### config.mk
export PLATFORM = asap7
export DESIGN_NAME = ac_sequencer
export DESIGN_NICKNAME = d
export VERILOG_FILES = /design/src/rtl/ac_sequencer.sv
export SDC_FILE = /design/constraint.sdc
export NUM_CORES = 1
export LEC_CHECK = 0
export BUFFER_PORTS_ARGS = -buffer_cell BUFx4_ASAP7_75t_R
export CAP_MARGIN = 20
export CORE_MARGIN = 1
export CORE_UTILIZATION = 27
export CORNER = WC
export CTS_CLUSTER_SIZE = 10
export DETAILED_ROUTE_END_ITERATION = 8
export GPL_TIMING_DRIVEN = 0
export SYNTH_ARGS = -nofsm -noshare
export SYNTH_HDL_FRONTEND = slang
export SYNTH_SLANG_ARGS = --single-unit
### constraint.sdc
# times in ps, capacitances in fF
create_clock -name clk -period 550 [get_ports clk]
set_clock_uncertainty 5 [all_clocks]
set_input_delay 137.5 -clock clk [delete_from_list [all_inputs] [get_ports clk]]
set_output_delay 137.5 -clock clk [all_outputs]
set_load 1 [all_outputs]
### src/rtl/ac_sequencer.sv
// ---------------------------------------------------------------------------
// ac_sequencer
//
// Micro-sequencer between the instruction decoder and the AC/ALU datapath.
// It takes one command at a time and expands it into ordered, mutually
// exclusive single-cycle strobes. It also covers the multi-cycle waits on
// the bus (LOAD) and on the ALU.
//
// Handshake: a command transfers on a rising edge where cmd_valid and
// cmd_ready are both high. cmd_ready is high only in IDLE. While the
// sequencer is busy, cmd_valid is ignored and the decoder keeps the command
// stable until it is accepted. cmd_op and cmd_cnt are sampled only on the
// accepting edge.
//
// Ports:
//   clk, rst        clock; asynchronous active-high reset
//   cmd_valid/ready command handshake
//   cmd_op          0 NOP, 1 CLR, 2 INC, 3 LOAD, 4 ALU, 5 STR, 6-7 illegal
//   cmd_cnt         INC repeat count (CNT_W bits)
//   bus_valid       bus data valid, used by LOAD
//   alu_done        ALU result valid
//   alu_start       one-cycle ALU launch pulse
//   ac_write_en     AC loads from bus
//   ac_inc_en       AC increments
//   ac_clr_en       AC clears
//   ac_alu_to_ac    AC loads ALU result
//   ac_to_r         R loads from bus
//   done / err      command-complete pulse / error flag, raised together
//   busy            high whenever the FSM is not IDLE
//   perf_cmd_count  completed-command counter (tied to 0 unless enabled)
//   state_dbg       current FSM state encoding
//
// Optional feature: define AC_SEQ_PERF_EN to build the 16-bit completed
// command counter. It counts every done pulse, errored commands included.
//
// Every output comes straight from a flop. Each flop is updated on the same
// edge as the state transition that causes it.
// ---------------------------------------------------------------------------
module ac_sequencer #(
  parameter int CNT_W       = 8,
  parameter int BUS_TIMEOUT = 16
) (
  input  logic             clk,
  input  logic             rst,
  input  logic             cmd_valid,
  output logic             cmd_ready,
  input  logic [2:0]       cmd_op,
  input  logic [CNT_W-1:0] cmd_cnt,
  input  logic             bus_valid,
  input  logic             alu_done,
  output logic             alu_start,
  output logic             ac_write_en,
  output logic             ac_inc_en,
  output logic             ac_clr_en,
  output logic             ac_alu_to_ac,
  output logic             ac_to_r,
  output logic             done,
  output logic             err,
  output logic             busy,
  output logic [15:0]      perf_cmd_count,
  output logic [2:0]       state_dbg
);

  localparam logic [2:0] OP_NOP  = 3'd0;
  localparam logic [2:0] OP_CLR  = 3'd1;
  localparam logic [2:0] OP_INC  = 3'd2;
  localparam logic [2:0] OP_LOAD = 3'd3;
  localparam logic [2:0] OP_ALU  = 3'd4;
  localparam logic [2:0] OP_STR  = 3'd5;

  localparam int              WAIT_W    = (BUS_TIMEOUT > 1) ? $clog2(BUS_TIMEOUT) : 1;
  localparam logic [WAIT_W-1:0] WAIT_LAST = WAIT_W'(BUS_TIMEOUT - 1);

  typedef enum logic [2:0] {
    S_IDLE     = 3'd0,
    S_CLR      = 3'd1,
    S_INC      = 3'd2,
    S_WAIT_BUS = 3'd3,
    S_ALU_GO   = 3'd4,
    S_ALU_WAIT = 3'd5,
    S_STR      = 3'd6,
    S_DONE     = 3'd7
  } state_t;

  state_t             state;
  logic [CNT_W-1:0]   cnt_q;   // INC pulses still to issue, including the current one
  logic [WAIT_W-1:0]  wait_q;  // WAIT_BUS cycles already spent without bus_valid
  logic               pend_q;  // DONE's first cycle is the command's tail; done comes next
  logic               err_q;   // error to report with the deferred done

  assign state_dbg = state;

  always_ff @(posedge clk or posedge rst) begin
    if (rst) begin
      state        <= S_IDLE;
      cnt_q        <= '0;
      wait_q       <= '0;
      pend_q       <= 1'b0;
      err_q        <= 1'b0;
      cmd_ready    <= 1'b1;
      busy         <= 1'b0;
      alu_start    <= 1'b0;
      ac_write_en  <= 1'b0;
      ac_inc_en    <= 1'b0;
      ac_clr_en    <= 1'b0;
      ac_alu_to_ac <= 1'b0;
      ac_to_r      <= 1'b0;
      done         <= 1'b0;
      err          <= 1'b0;
    end else begin
      // Strobes and completion flags are single-cycle unless re-asserted below.
      alu_start    <= 1'b0;
      ac_write_en  <= 1'b0;
      ac_inc_en    <= 1'b0;
      ac_clr_en    <= 1'b0;
      ac_alu_to_ac <= 1'b0;
      ac_to_r      <= 1'b0;
      done         <= 1'b0;
      err          <= 1'b0;

      case (state)
        S_IDLE: begin
          if (cmd_valid && cmd_ready) begin
            cmd_ready <= 1'b0;
            busy      <= 1'b1;
            err_q     <= 1'b0;
            pend_q    <= 1'b0;
            case (cmd_op)
              OP_NOP: begin
                // No strobe to issue. The extra DONE cycle keeps the latency
                // equal to a single-strobe command.
                state  <= S_DONE;
                pend_q <= 1'b1;
              end
              OP_CLR: begin
                state     <= S_CLR;
                ac_clr_en <= 1'b1;
              end
              OP_INC: begin
                if (cmd_cnt != '0) begin
                  state     <= S_INC;
                  cnt_q     <= cmd_cnt;
                  ac_inc_en <= 1'b1;
                end else begin
                  state  <= S_DONE;
                  pend_q <= 1'b1;
                end
              end
              OP_LOAD: begin
                state  <= S_WAIT_BUS;
                wait_q <= '0;
              end
              OP_ALU: begin
                state     <= S_ALU_GO;
                alu_start <= 1'b1;
              end
              OP_STR: begin
                state   <= S_STR;
                ac_to_r <= 1'b1;
              end
              default: begin
                state  <= S_DONE;
                pend_q <= 1'b1;
                err_q  <= 1'b1;
              end
            endcase
          end
        end

        S_CLR, S_STR: begin
          state <= S_DONE;
          done  <= 1'b1;
        end

        S_INC: begin
          // cnt_q == 1 means the pulse now on the output is the last one.
          if (cnt_q > CNT_W'(1)) begin
            cnt_q     <= cnt_q - CNT_W'(1);
            ac_inc_en <= 1'b1;
          end else begin
            state <= S_DONE;
            done  <= 1'b1;
          end
        end

        S_WAIT_BUS: begin
          // bus_valid is tested before the timeout, so a bus_valid in the
          // last permitted cycle still counts as a successful load.
          if (bus_valid) begin
            ac_write_en <= 1'b1;
            state       <= S_DONE;
            pend_q      <= 1'b1;
          end else if (wait_q == WAIT_LAST) begin
            state <= S_DONE;
            done  <= 1'b1;
            err   <= 1'b1;
          end else begin
            wait_q <= wait_q + WAIT_W'(1);
          end
        end

        S_ALU_GO: begin
          // alu_done is not sampled here, so a done in the launch cycle is ignored.
          state <= S_ALU_WAIT;
        end

        S_ALU_WAIT: begin
          if (alu_done) begin
            ac_alu_to_ac <= 1'b1;
            state        <= S_DONE;
            pend_q       <= 1'b1;
          end
        end

        S_DONE: begin
          if (pend_q) begin
            pend_q <= 1'b0;
            done   <= 1'b1;
            err    <= err_q;
          end else begin
            state     <= S_IDLE;
            cmd_ready <= 1'b1;
            busy      <= 1'b0;
          end
        end

        default: begin
          state     <= S_IDLE;
          cmd_ready <= 1'b1;
          busy      <= 1'b0;
        end
      endcase
    end
  end

`ifdef AC_SEQ_PERF_EN
  logic [15:0] perf_q;

  // Counts every done pulse and wraps from 16'hFFFF to 0.
  always_ff @(posedge clk or posedge rst) begin
    if (rst) begin
      perf_q <= 16'd0;
    end else if (done) begin
      perf_q <= perf_q + 16'd1;
    end
  end

  assign perf_cmd_count = perf_q;
`else
  assign perf_cmd_count = 16'd0;
`endif

endmodule

### asap7_excerpts/config.mk
# From asap7/config.mk (excerpt)
# The design's config.mk overrides what is set with ?=.
export DONT_USE_CELLS          = *x1p*_ASAP7* *xp*_ASAP7*
export DONT_USE_CELLS          += SDF* ICG*
export MIN_ROUTING_LAYER       ?= M2
export MIN_CLK_ROUTING_LAYER   ?= M4
export MAX_ROUTING_LAYER       ?= M7
### asap7_excerpts/tech.lef
# From asap7/lef/asap7_tech_1x_201209.lef (excerpt)
LAYER M2
  TYPE ROUTING ;
  DIRECTION HORIZONTAL ;
  WIDTH 0.018 ;
  PITCH 0.045 0.036 ;
END M2
LAYER M3
  TYPE ROUTING ;
  DIRECTION VERTICAL ;
  PITCH 0.036 ;
  WIDTH 0.018 ;
END M3
LAYER M4
  TYPE ROUTING ;
  DIRECTION HORIZONTAL ;
  PITCH 0.048 ;
  WIDTH 0.024 ;
END M4
LAYER M5
  TYPE ROUTING ;
  DIRECTION VERTICAL ;
  PITCH 0.048 ;
  WIDTH 0.024 ;
END M5
LAYER M6
  TYPE ROUTING ;
  DIRECTION HORIZONTAL ;
  PITCH 0.064 ;
  WIDTH 0.032 ;
END M6
LAYER M7
  TYPE ROUTING ;
  DIRECTION VERTICAL ;
  PITCH 0.064 ;
  WIDTH 0.032 ;
  TYPE ROUTING ;
  DIRECTION VERTICAL ;
END M7
# From asap7/lef/asap7sc7p5t_28_R_1x_220121a.lef (excerpt)
SITE asap7sc7p5t
  CLASS CORE ;
  SIZE 0.054 BY 0.270 ;
END asap7sc7p5t
### asap7_excerpts/setRC.tcl
# From asap7/setRC.tcl (excerpt)
# Resistance in kohm and capacitance in fF, per um of wire. Final timing uses extracted values instead.
set_layer_rc -layer M2 -resistance 4.62311E-02 -capacitance 1.84542E-01
set_layer_rc -layer M3 -resistance 3.63251E-02 -capacitance 1.53955E-01
set_layer_rc -layer M4 -resistance 2.03083E-02 -capacitance 1.89434E-01
set_layer_rc -layer M5 -resistance 1.93005E-02 -capacitance 1.71593E-01
set_layer_rc -layer M6 -resistance 1.18619E-02 -capacitance 1.76146E-01
set_layer_rc -layer M7 -resistance 1.25311E-02 -capacitance 1.47030E-01
set_wire_rc -signal -resistance 3.23151E-02 -capacitance 1.73323E-01
set_wire_rc -clock -resistance 5.13971E-02 -capacitance 1.44549E-01
### asap7_excerpts/cells.lib
/* An excerpt, not the whole library; the values are those that the flow read. It holds, for a
   selection of cell families, the type with the most total area after synthesis (run 1). It also
   covers part of the worst setup path after layout (run 1). Delay tables are given for some arcs of
   that path. Further tables are examples, with their first few index points only. All files have
   the units and conditions of the first. Everything else is left out. */
/* asap7/lib/NLDM/asap7sc7p5t_AO_RVT_SS_nldm_211120.lib.gz */
library (asap7sc7p5t_AO_RVT_SS_nldm_211120) {
  delay_model : table_lookup;
  capacitive_load_unit (1,ff);
  leakage_power_unit : "1pW";
  time_unit : "1ps";
  voltage_unit : "1V";
  nom_temperature : 100;
  nom_voltage : 0.63;
  operating_conditions (PVT_0P63V_100C) {
    process : 1;
    temperature : 100;
    voltage : 0.63;
  }
  cell (AO21x1_ASAP7_75t_R) {
    area : 0.08748;
    leakage_power () {
      value : 1595.57;
    }
    pin (Y) {
      direction : output;
      function : "(A1 * A2) + (B)";
    }
    pin (A1) {
      direction : input;
      capacitance : 0.514506;
    }
    pin (A2) {
      direction : input;
      capacitance : 0.528252;
    }
    pin (B) {
      direction : input;
      capacitance : 0.529141;
    }
  }
}
/* asap7/lib/NLDM/asap7sc7p5t_INVBUF_RVT_SS_nldm_220122.lib.gz */
library (asap7sc7p5t_INVBUF_RVT_SS_nldm_211120) {
  lu_table_template (delay_template_7x7_x1) {
    variable_1 : input_net_transition;
    variable_2 : total_output_net_capacitance;
  }
  power_lut_template (power_template_7x7_x1) {
    variable_1 : input_transition_time;
    variable_2 : total_output_net_capacitance;
  }
  cell (BUFx2_ASAP7_75t_R) {
    area : 0.0729;
    leakage_power () {
      value : 1885.9;
    }
    pin (Y) {
      direction : output;
      function : "A";
      internal_power () {
        related_pin : "A";
        rise_power (power_template_7x7_x1) {
          index_1 ("5, 10, 20");
          index_2 ("1.44, 2.88, 5.76");
          values ( \
            "0.136934, 0.143171, 0.148052", \
            "0.135041, 0.141069, 0.146002", \
            "0.130876, 0.135984, 0.141192" \
          );
        }
      }
    }
    pin (A) {
      direction : input;
      capacitance : 0.5065;
    }
  }
  cell (BUFx3_ASAP7_75t_R) {
    area : 0.08748;
    pin (Y) {
      direction : output;
      function : "A";
      timing () {
        related_pin : "A";
        timing_sense : positive_unate;
        timing_type : combinational;
        cell_fall (delay_template_7x7_x1) {
          index_1 ("5, 10, 20, 40, 80, 160, 320");
          index_2 ("1.44, 2.88, 5.76, 11.52, 23.04, 46.08, 92.16");
          values ( \
            "24.8193, 28.1881, 33.8516, 43.8214, 62.7618, 100.097, 174.548", \
            "26.432, 29.8185, 35.4588, 45.4512, 64.3912, 101.754, 176.216", \
            "30.0864, 33.4763, 39.1304, 49.1311, 68.0859, 105.434, 179.877", \
            "37.0392, 40.4033, 46.0787, 56.0753, 74.8951, 112.239, 186.67", \
            "47.6339, 51.3206, 57.2445, 67.4644, 86.3942, 123.388, 197.774", \
            "61.529, 65.5229, 72.0153, 82.5057, 101.724, 138.992, 212.794", \
            "79.2514, 83.8899, 91.0093, 102.165, 121.673, 158.937, 233.361" \
          );
        }
      }
    }
    pin (A) {
      direction : input;
      capacitance : 0.587707;
    }
  }
  cell (INVx1_ASAP7_75t_R) {
    area : 0.04374;
    leakage_power () {
      value : 707.158;
    }
    pin (Y) {
      direction : output;
      function : "!A";
    }
    pin (A) {
      direction : input;
      capacitance : 0.578766;
    }
  }
}
/* asap7/lib/NLDM/asap7sc7p5t_SEQ_RVT_SS_nldm_220123.lib */
library (asap7sc7p5t_SEQ_RVT_SS_nldm_220123) {
  lu_table_template (delay_template_7x7) {
    variable_1 : input_net_transition;
    variable_2 : total_output_net_capacitance;
  }
  power_lut_template (passive_power_template_7x1) {
    variable_1 : input_transition_time;
  }
  cell (DFFASRHQNx1_ASAP7_75t_R) {
    area : 0.37908;
    leakage_power () {
      value : 4004.39;
    }
    pin (QN) {
      direction : output;
      function : "IQN";
      timing () {
        related_pin : "CLK";
        timing_sense : non_unate;
        timing_type : rising_edge;
        cell_fall (delay_template_7x7) {
          index_1 ("5, 10, 20, 40, 80, 160, 320");
          index_2 ("0.72, 1.44, 2.88, 5.76, 11.52, 23.04, 46.08");
          values ( \
            "80.3453, 89.6984, 103.894, 124.444, 157.11, 215.258, 327.35", \
            "82.1774, 91.5516, 105.75, 126.286, 158.988, 217.08, 329.112", \
            "85.879, 95.2297, 109.433, 129.978, 162.66, 220.817, 332.963", \
            "92.7843, 102.134, 116.347, 136.878, 169.595, 227.733, 339.94", \
            "103.8, 113.186, 127.4, 147.952, 180.674, 238.76, 350.848", \
            "119.48, 128.851, 143.06, 163.615, 196.357, 254.443, 366.515", \
            "141.763, 151.05, 165.217, 185.76, 218.484, 276.574, 388.898" \
          );
        }
      }
    }
    pin (CLK) {
      direction : input;
      capacitance : 0.433982;
      internal_power () {
        when : "(!D * !RESETN * !SETN * !QN)";
        rise_power (passive_power_template_7x1) {
          index_1 ("5, 10");
          values ( \
            "0.212268, 0.210696" \
          );
        }
      }
    }
    pin (D) {
      direction : input;
      capacitance : 0.527811;
    }
    pin (RESETN) {
      direction : input;
      capacitance : 0.704025;
    }
    pin (SETN) {
      direction : input;
      capacitance : 1.02641;
    }
    ff (IQN,IQNN) {
      clear : "!SETN";
      clocked_on : "CLK";
      next_state : "!D";
      preset : "!RESETN";
    }
  }
}
/* asap7/lib/NLDM/asap7sc7p5t_SIMPLE_RVT_SS_nldm_211120.lib.gz */
library (asap7sc7p5t_SIMPLE_RVT_SS_nldm_211120) {
  cell (AND3x1_ASAP7_75t_R) {
    area : 0.08748;
    leakage_power () {
      value : 1507.8;
    }
    pin (Y) {
      direction : output;
      function : "(A * B * C)";
    }
    pin (A) {
      direction : input;
      capacitance : 0.548668;
    }
    pin (B) {
      direction : input;
      capacitance : 0.511133;
    }
    pin (C) {
      direction : input;
      capacitance : 0.510343;
    }
  }
}
The excerpt's cells in the synthesized netlist (run 1)
{ "synth_cell_usage": {"columns": ["cell", "count", "total_area_um2"], "rows": [
  ["DFFASRHQNx1", 27, 10.235],
  ["BUFx2", 22, 1.604],
  ["AND3x1", 16, 1.400],
  ["INVx1", 31, 1.356],
  ["AO21x1", 12, 1.050],
  ["BUFx3", 3, 0.262],
  ["other types (34)", 92, 10.439],
  ["total", 203, 26.346]
]} }

Worst setup path after layout (run 1), arc by arc
Loads are pin plus wire capacitance. Wire resistance can move a delay away from a plain table lookup.
{ "layout_path_start": {"path_kind": "register to output", "launch_clk_at_ps": 76.6} }
{ "layout_arcs": {"columns": ["cell", "pins", "edges", "input_wire_delay_ps", "input_slew_ps", "fanout", "load_fF", "cell_delay_ps", "out_arrival_ps"], "rows": [
  ["DFFASRHQNx1", "CLK to QN", "rise to fall", 0.0, 70.0, 1, 0.60, 99.5, 176.1],
  ["BUFx3", "A to Y", "fall to fall", 0.0, 32.7, 8, 5.52, 42.6, 218.7],
  ["INVx1", "A to Y", "fall to rise", 1.2, 27.3, 7, 4.69, 43.2, 263.1],
  ["BUFx4", "A to Y", "rise to rise", 0.7, 74.5, 1, 1.23, 54.5, 318.3]
]} }
{ "layout_capture": {"arrival_time_ps": 318.5, "required_ps": 407.5, "setup_slack_ps": 89.0} }

==> metrics.yaml, run 1 <==
syn_to_final_growth_pct: 27.56
multi_input_area_um2: 11.98
clock_path_buffers: 2
io_pins: 45
layout_common_cells: "INVx1 (30), BUFx4 (28), DFFASRHQNx1 (27), TIEHIx1 (27), BUFx2 (26)"
synth_area_leaders: "DFFASRHQNx1 (39%), BUFx2 (6.1%), AND3x1 (5.3%)"
total_power_uw: 228.5
fin_cells: 349
cts_tree: "done"
period_share_pct: 83.81
min_path_type: "in2async"
ys_warn_count: 1
dieArea_um2: 141.1
holdBufCountCts: 0
max_freq_ghz: 2.169
worstPathMaxFanout: 8
postPlaceCellArea_um2: 33.32
endpoint_kind: "primary output"
initialDrtViolationCount: 72
setup_viol: 0
synthDistinctLibCells: 40
fin_util_pct: 35.18
drc: 0
fillers: 489
status: "completed"
wl_um: 530
core_area_um2: 95.53
final_common_cell: "INVx1"
die_h_um: 11.88
timing.final.hold_violations: 0
fp-row-count: 36
worst_slew_pin_slew_ps: 97.99
final_area_um2: 33.61
cp.arrival_ps: 318
period_needed_ps: 461.0
ctsRootBufferMaster: "BUFx2"
setup-tns-final_ps: 0
syn-mean-instance-area_um2: 0.1298
path_depth: 3
ant_nets: 0
firstDrtPassIters: 2
yosys.area.top_type: "DFFASRHQNx1"
clkSlewWorstSetupHoldPaths_ps: 70
ff_latch_area_um2: 10.24
die_w_um: 11.88
port_buffers: 28
drive_gt1_share_pct: 35.02
slowest_stage: "DFFASRHQNx1"
via_per_inst: 5.639
cp_cell_sequence: "BUFx3 > INVx1 > BUFx4"
ys_async_sr_fraction_pct: 100.0
ys_seq_elements: 27
clk_latency_ps: 77
grt_usage_pct: 4.696
cp-start-kind: "flop"
tritoncts.num_buffers: 3
gp_congestion: 0.5205
diodes: 0
p_leak_nw: 365.8
vias: 1968
path_buf_inv: 3
grt_overflow: 0
synth_flop_cell: "DFFASRHQNx1"
cp.required_ps: 408
slew_headroom_pct: 69.38
yosys.area.top_type_share_pct: 38.85
dpl.hpwl_um: 425.5
cpPeakStageDelay_ps: 100
setup.worst_path.class: "reg2out"
yosysSeqAreaShare_pct: 38.85
synth_area_um2: 26.35
powerDensity_nw_per_um2: 6799
syn_inst: 203
peakVddDrop_mv: 1.622
clock-sinks: 27
reg2regPathDepth: 8
grt_start_max_net_pins: 17
cts_setup_buffers: 0
grt_pass1_vias: 1865
wl_per_cell_um: 1.519
ctsResizeCount: 0
grt_first_pass_wirelength_um: 847
start_util_pct: 27.58
path_delay_family: "buffers and inverters"
place_inst: 345
h-tree-depth: 1
final_nets: 294
max-cap-violations: 0
slew_violations: 0
rsz0062_at_grt: "false"
rrSetupSlack_ps: 114
[layout make-up]
| type | count | area share, % |
|---|---|---|
| inverters | 33 | 4.512 |
| plain buffers | 29 | 7.549 |
| clock buffers | 4 | 0.8677 |
| well taps | 72 | 6.247 |
| multi-input cells | 112 | 35.66 |
| repair buffers | 29 | 9.111 |
| flip-flops and latches | 27 | 30.46 |
| tie cells | 43 | 5.597 |
[power by group]
part	switching (mW)	internal, mW
Combinational	0.0616	0.0664
Clock	0.0135	0.00580
Sequential	0.0157	0.0651
[registers in the layout, summed over array words and instances (netlist names)]
register      flops
busy              1
ac_inc_en         1
ac_clr_en         1
wait_q            4
ac_write_en       1
pend_q            1
ac_to_r           1
err               1
done              1
ac_alu_to_ac      1
state_dbg         3
err_q             1
alu_start         1
cmd_ready         1
cnt_q             8
[worst paths after layout]
kind,from,end
hold / removal,rst,ac_inc_en$_DFF_PP0_
setup reg to reg,state_dbg[1]$_DFFE_PP0P_,cnt_q[6]$_DFFE_PP0P_
min in group clk,busy$_DFFE_PP0P_,busy$_DFFE_PP0P_
hold reg to reg,busy$_DFFE_PP0P_,busy$_DFFE_PP0P_
max in group asynchronous,rst,state_dbg[0]$_DFFE_PP0P_
setup / recovery,state_dbg[2]$_DFFE_PP0P_,state_dbg[2]
[per-stage QoR]
stage | hold WS [ps] | worst slack, ps
4_1_cts | 66.43 | 84.98
3_3_place_gp | 79.36 | 38.70
6_report | 70.44 | 89.03
5_1_grt | 62.34 | 71.90
3_5_place_dp | 79.87 | 41.85
2_1_floorplan | 75.20 | 96.46
[synth_stat cells, types with 2 or more instances]
cell / number
AND4x1: 4
AND2x2: 7
AO22x2: 2
AO221x1: 2
NOR2x1: 2
DFFASRHQNx1: 27
AO21x1: 12
OA211x2: 4
OR2x2: 4
BUFx6f: 2
AOI21x1: 7
OR3x1: 5
OA21x2: 9
OAI21x1: 7
INVx1: 31
BUFx3: 3
AND3x1: 16
AO32x1: 6
BUFx2: 22
NAND2x1: 5
OR4x1: 6
AOI22x1: 2
[layer usage]
layer	global-route usage [%]	wire (µm)	part of all wire, %	up-vias
M1	-	-	-	783
M2	9.731	195	37	1044
M3	9.738	260	49	101
M4	1.279	36	6.8	40
M5	2.169	37	7.0	0
M6	0	0	0	0
M7	0	0	0	-
[cell families after synthesis]
kind of cell	share of synthesized area [%]
other	0.3320
AOI/OAI and AO/OA	25.24
xor gates and xnor gates	0.6087
DFF	38.85
and+or+nand+nor	19.65
buffers and inverters	15.33
Note: power is estimated with default switching activity, not from simulation.
==> run 2: changes to the inputs <==
--- a/config.mk
+++ b/config.mk
@@ -5,6 +5,7 @@
 export SDC_FILE = /design/constraint.sdc
 export NUM_CORES = 1
 export LEC_CHECK = 0
+export ABC_AREA = 1
 export BUFFER_PORTS_ARGS = -buffer_cell BUFx4_ASAP7_75t_R
 export CAP_MARGIN = 20
 export CORE_MARGIN = 1
==> constraint.sdc (replaced) <==
# times in ps, capacitances in fF
create_clock -name clk -period 480 [get_ports clk]
set_clock_uncertainty 5 [all_clocks]
set_input_delay 120 -clock clk [delete_from_list [all_inputs] [get_ports clk]]
set_output_delay 120 -clock clk [all_outputs]
set_load 1 [all_outputs]
==> metrics.yaml, run 2 <==
power.share.combinational_pct: 18.1
max-cap-violations: 0
synth_area_leaders: "DFFASRHQNx1 (33%), OAI21x1 (9.8%), NOR2x1 (8.8%)"
via_per_inst: 5.048
clock_path_buffers: 2
layout_common_cells: "INVx1 (33), NOR2x1 (31), BUFx4 (31), NAND2x1 (28)"
fillers: 573
synth_area_um2: 30.87
port_buffers: 28
period_share_pct: 95.27
cts_tree: "done"
ctsResizeCount: 0
endpoint_kind: "flop"
yosysMostFrequentCell: "INVx1"
clock-sinks: 27
max_freq_ghz: 2.187
switchingPower_uw: 23.84
slowest_stage: "DFFASRHQNx1"
final_nets: 336
synth_common_cells: "INVx1 (34), NOR2x1 (31), NAND2x1 (28)"
drc: 0
diodes: 0
synth_flop_cell: "DFFASRHQNx1"
syn_to_final_growth_pct: 24.99
cp.required_ps: 524
fp-row-count: 39
seqPwrFrac_pct: 40.2
synthDistinctLibCells: 29
clkPwrFrac_pct: 41.7
ys_async_sr_fraction_pct: 100.0
gp_congestion: 0.5323
min_path_type: "in2async"
final_common_cell: "INVx1"
wl_per_cell_um: 1.363
setup.worst_path.class: "reg2reg"
die_w_um: 12.69
timing.rr.start: "state_dbg[2]$_DFFE_PP0P_"
yosys.area.top_type_share_pct: 33.16
peakVddDrop_mv: 0.6548
h-tree-depth: 1
max_flop_register: "cnt_q"
grt_overflow: 0
setup_viol: 0
grt_usage_pct: 4.275
crit_path_frequent_cell: "OAI21x1"
power.internal_uw: 52.59
syn_inst: 245
cp_cell_sequence: "BUFx6f > AND3x1 > BUFx6f > OAI21x1 > OAI21x1 > BUFx12f > NAND2x2 > OAI21x1"
worstPathMaxFanout: 10
cp-start-kind: "flop"
period_needed_ps: 457.3
reg2regPathDepth: 8
die_h_um: 12.69
start_util_pct: 27.55
firstDrtPassIters: 4
grt_start_max_net_pins: 20
switching_share_pct: 30.99
wl_um: 541
slew_headroom_pct: 52.99
rrSetupSlack_ps: 23
yosys.area.top_type: "DFFASRHQNx1"
cts_setup_buffers: 0
vias: 2004
slew_violations: 0
tritoncts.num_buffers: 3
dpl.hpwl_um: 452.6
rsz0062_at_grt: "false"
cpPeakStageDelay_ps: 126
ant_nets: 0
initialDrtViolationCount: 64
timing.rr.end: "cnt_q[0]$_DFFE_PP0P_"
status: "completed"
powerDensity_nw_per_um2: 1994
io_pins: 45
timing.final.hold_violations: 0
clk_latency_ps: 79
holdBufCountCts: 0
core_area_um2: 112.0
clkSlewWorstSetupHoldPaths_ps: 44
grt_first_pass_wirelength_um: 906
cp.arrival_ps: 501
ctsRootBufferMaster: "BUFx4"
largest_register_ffs: 8
syn-mean-instance-area_um2: 0.1260
drive_gt1_share_pct: 26.96
fin_util_pct: 34.44
dieArea_um2: 161.1
worst_slew_pin_slew_ps: 150.4
yosysSeqAreaShare_pct: 33.16
grt_pass1_vias: 1966
p_leak_nw: 482.9
ys_seq_elements: 27
ys_warn_count: 1
setup-tns-final_ps: 0
run 2: cell types whose count changed after synthesis, sizes merged, moves of 7 or more:
cell   delta
OA21      -8
INV       +7
NAND2    +29
NAND3     +9
OAI21    +19
NOR2     +31
BUF       -8
AND3     -10
run 2: worst max path at each step:
stage               depth (start not counted)              endpoint                startpoint  slack, ps
finish                                      8  cnt_q[0]$_DFFE_PP0P_  state_dbg[2]$_DFFE_PP0P_         23
global route                                8  cnt_q[0]$_DFFE_PP0P_  state_dbg[2]$_DFFE_PP0P_         11
CTS                                         8  cnt_q[0]$_DFFE_PP0P_  state_dbg[2]$_DFFE_PP0P_         23
detailed placement                          8  cnt_q[0]$_DFFE_PP0P_                 cmd_op[0]          2
global placement                            8  cnt_q[0]$_DFFE_PP0P_                 cmd_op[0]          3
floorplan                                   8  cnt_q[0]$_DFFE_PP0P_  state_dbg[2]$_DFFE_PP0P_         53
run 2: power groups by stage:
stage	registers [mW]	logic [mW]	clock network, mW
2_1_floorplan	0.0320	0.00927	0
3_3_place_gp	0.0320	0.0133	0
6_report	0.0309	0.0139	0.0320
4_1_cts	0.0309	0.0139	0.0327
5_1_grt	0.0309	0.0149	0.0341
3_5_place_dp	0.0320	0.0139	0
run 2: through the flow:
step           area [µm²]  setup WS, ps  instances  total power, mW  hold slack [ps]
2_1_floorplan       32.66         53.08        286          0.04127            76.15
3_3_place_gp        37.79         2.922        392          0.04532            80.49
3_5_place_dp        38.07         2.224        393          0.04592            81.45
4_1_cts             38.58         22.65        397          0.07759            53.12
5_1_grt             38.58         11.34        397          0.07985            51.95
6_report            38.58         22.70        397          0.07691            54.59
run 2: critical path, delay by kind of cell (launching register included):
family                 cells  cell delay (ps)
flip-flops                 1              126
buffers and inverters      3              145
AO/OA/AOI/OAI              3               85
AND/OR/NAND/NOR            2               60
run 2: routing by layer:
| metal | vias to the layer above | GRT usage [%] | wire (µm) |
|---|---|---|---|
| M1 | 852 | - | - |
| M2 | 1050 | 9.984 | 235 |
| M3 | 74 | 8.146 | 251 |
| M4 | 28 | 1.104 | 31 |
| M5 | 0 | 1.698 | 24 |
| M6 | 0 | 0 | 0 |
| M7 | - | 0 | 0 |
run 2: cell type report:
cell class                 count  area, µm²  share of cell area [%]
timing repair buffer          29      3.120                   8.088
tap                           78      2.274                   5.896
clock buffer                   4     0.5103                   1.323
multi-input combinational    155      16.64                   43.12
sequential                    27      10.24                   26.53
inverter                      40      1.910                   4.951
buffer                        21      2.012                   5.215
tie                           43      1.881                   4.875
run 2: cell families after synthesis:
kind of cell           after synthesis  synth area share, %
flip-flops                          27                33.16
XOR/XNOR                             4                2.078
AO/OA/AOI/OAI                       54                19.79
buffers and inverters               61                12.66
AND/OR/NAND/NOR                     97                32.03
other                                2               0.2834
==> run 3: changes to the inputs <==
--- a/config.mk
+++ b/config.mk
@@ -11,6 +11,7 @@
 export CORE_MARGIN = 1
 export CORE_UTILIZATION = 27
 export CORNER = WC
+export CTS_BUF_LIST = BUFx8_ASAP7_75t_R
 export CTS_CLUSTER_SIZE = 10
 export DETAILED_ROUTE_END_ITERATION = 8
 export GPL_TIMING_DRIVEN = 0
==> metrics.yaml, run 3 (synthesis gave the netlist of run 2 again) <==
status: "completed"
largest_register_ffs: 8
cts_setup_buffers: 0
max_flop_register: "cnt_q"
power.internal_uw: 54.27
ant_nets: 0
die_h_um: 12.69
drc: 0
via_per_inst: 5.065
core_area_um2: 112.0
slowest_stage: "DFFASRHQNx1"
syn_to_final_growth_pct: 25.22
max-cap-violations: 0
final_nets: 336
final_common_cell: "INVx1"
vias: 2011
start_util_pct: 27.55
cp.arrival_ps: 483
clock_path_buffers: 2
wl_per_cell_um: 1.370
rsz0062_at_grt: "false"
switching_share_pct: 30.78
io_pins: 45
slew_violations: 0
firstDrtPassIters: 4
m3_length_um: 251
slew_headroom_pct: 53.00
cp.required_ps: 509
p_leak_nw: 484.3
fin_cells: 397
crit_path_frequent_cell: "OAI21x1"
clkPwrFrac_pct: 43.0
cpPeakStageDelay_ps: 121
path_delay_family: "buffers and inverters"
die_w_um: 12.69
worst_slew_pin_slew_ps: 150.4
grt_start_max_net_pins: 20
diodes: 0
setup-tns-final_ps: 0
cp_cell_sequence: "BUFx6f > AND3x1 > BUFx6f > OAI21x1 > OAI21x1 > BUFx12f > NAND2x2 > OAI21x1"
path_depth: 8
place_inst: 393
endpoint_kind: "flop"
timing.final.hold_violations: 0
total_power_uw: 79.10
cp-start-kind: "flop"
powerDensity_nw_per_um2: 2047
switchingPower_uw: 24.35
holdBufCountCts: 0
dieArea_um2: 161.1
initialDrtViolationCount: 51
tritoncts.num_buffers: 3
grt_usage_pct: 4.296
ctsRootBufferMaster: "BUFx8"
drive_gt1_share_pct: 26.96
h-tree-depth: 1
clkSlewWorstSetupHoldPaths_ps: 27
layout_common_cells: "INVx1 (33), NOR2x1 (31), NAND2x1 (28), BUFx4 (28)"
period_share_pct: 94.44
path_buf_inv: 3
grt_pass1_vias: 1968
fp-row-count: 39
setup_viol: 0
grt_overflow: 0
grt_first_pass_wirelength_um: 908
cts_tree: "done"
setup.worst_path.class: "reg2reg"
ctsResizeCount: 0
gp_congestion: 0.5323
clock-sinks: 27
max_freq_ghz: 2.206
wl_m2_um: 236
dpl.hpwl_um: 452.6
power.share.combinational_pct: 17.6
seqPwrFrac_pct: 39.4
dr_wl_m4_um: 30
period_needed_ps: 453.3
clk_latency_ps: 66
worstPathMaxFanout: 10
reg2regPathDepth: 8
peakVddDrop_mv: 0.7385
wl_um: 544
port_buffers: 28
min_path_type: "in2async"
[run 3: cell count changes in the layout (fill, tap and decap cells not counted)]
cell	delta
INVx2	+1
BUFx10	-1
BUFx8	+3
BUFx4	-3
[run 3: worst paths after layout]
check                                         start                    end  slack [ps]
max                        state_dbg[2]$_DFFE_PP0P_   cnt_q[0]$_DFFE_PP0P_          27
max in group asynchronous                       rst  cmd_ready$_DFFE_PP1P_         310
min                                             rst         done$_DFF_PP0_          73
min reg2reg                    cnt_q[5]$_DFFE_PP0P_   cnt_q[5]$_DFFE_PP0P_          81
max reg2reg                state_dbg[2]$_DFFE_PP0P_   cnt_q[0]$_DFFE_PP0P_          27
min in group clk               cnt_q[5]$_DFFE_PP0P_   cnt_q[5]$_DFFE_PP0P_          81
[run 3: area by class of cell]
cell class | instances | area (µm²)
clock inverter | 1 | 0.05832
inverter | 40 | 1.910
tie | 43 | 1.881
sequential | 27 | 10.24
multi-input combinational | 155 | 16.64
buffer | 21 | 2.012
fill | 570 | 73.37
timing repair buffer | 29 | 3.120
clock buffer | 3 | 0.5249
tap | 78 | 2.274
[run 3: power by group through the flow]
| stage | clock network [mW] | logic (mW) | registers (mW) |
|---|---|---|---|
| after floorplan | 0 | 0.00927 | 0.0320 |
| after global placement | 0 | 0.0133 | 0.0320 |
| after detailed placement | 0 | 0.0139 | 0.0320 |
| after CTS | 0.0348 | 0.0139 | 0.0311 |
| after global routing | 0.0362 | 0.0149 | 0.0311 |
| final | 0.0340 | 0.0139 | 0.0312 |
[run 3: layer usage]
layer	up-vias	share of wire (%)	GRT usage (%)
M7	-	0	0
M6	0	0	0
M5	0	4.6	1.774
M4	28	5.5	1.104
M3	73	46	8.128
M2	1058	43	10.05
M1	852	-	-
[run 3: stage by stage]
| stage | area, µm² | setup slack, ps | util [%] | hold slack (ps) |
|---|---|---|---|---|
| detailed placement | 38.07 | 2.224 | 33.98 | 81.45 |
| CTS | 38.65 | 26.03 | 34.50 | 71.69 |
| global route | 38.65 | 14.19 | 34.50 | 71.76 |
| global placement | 37.79 | 2.922 | 33.74 | 80.49 |
| finish | 38.65 | 26.68 | 34.50 | 72.65 |
| floorplan | 32.66 | 53.08 | - | 76.15 |
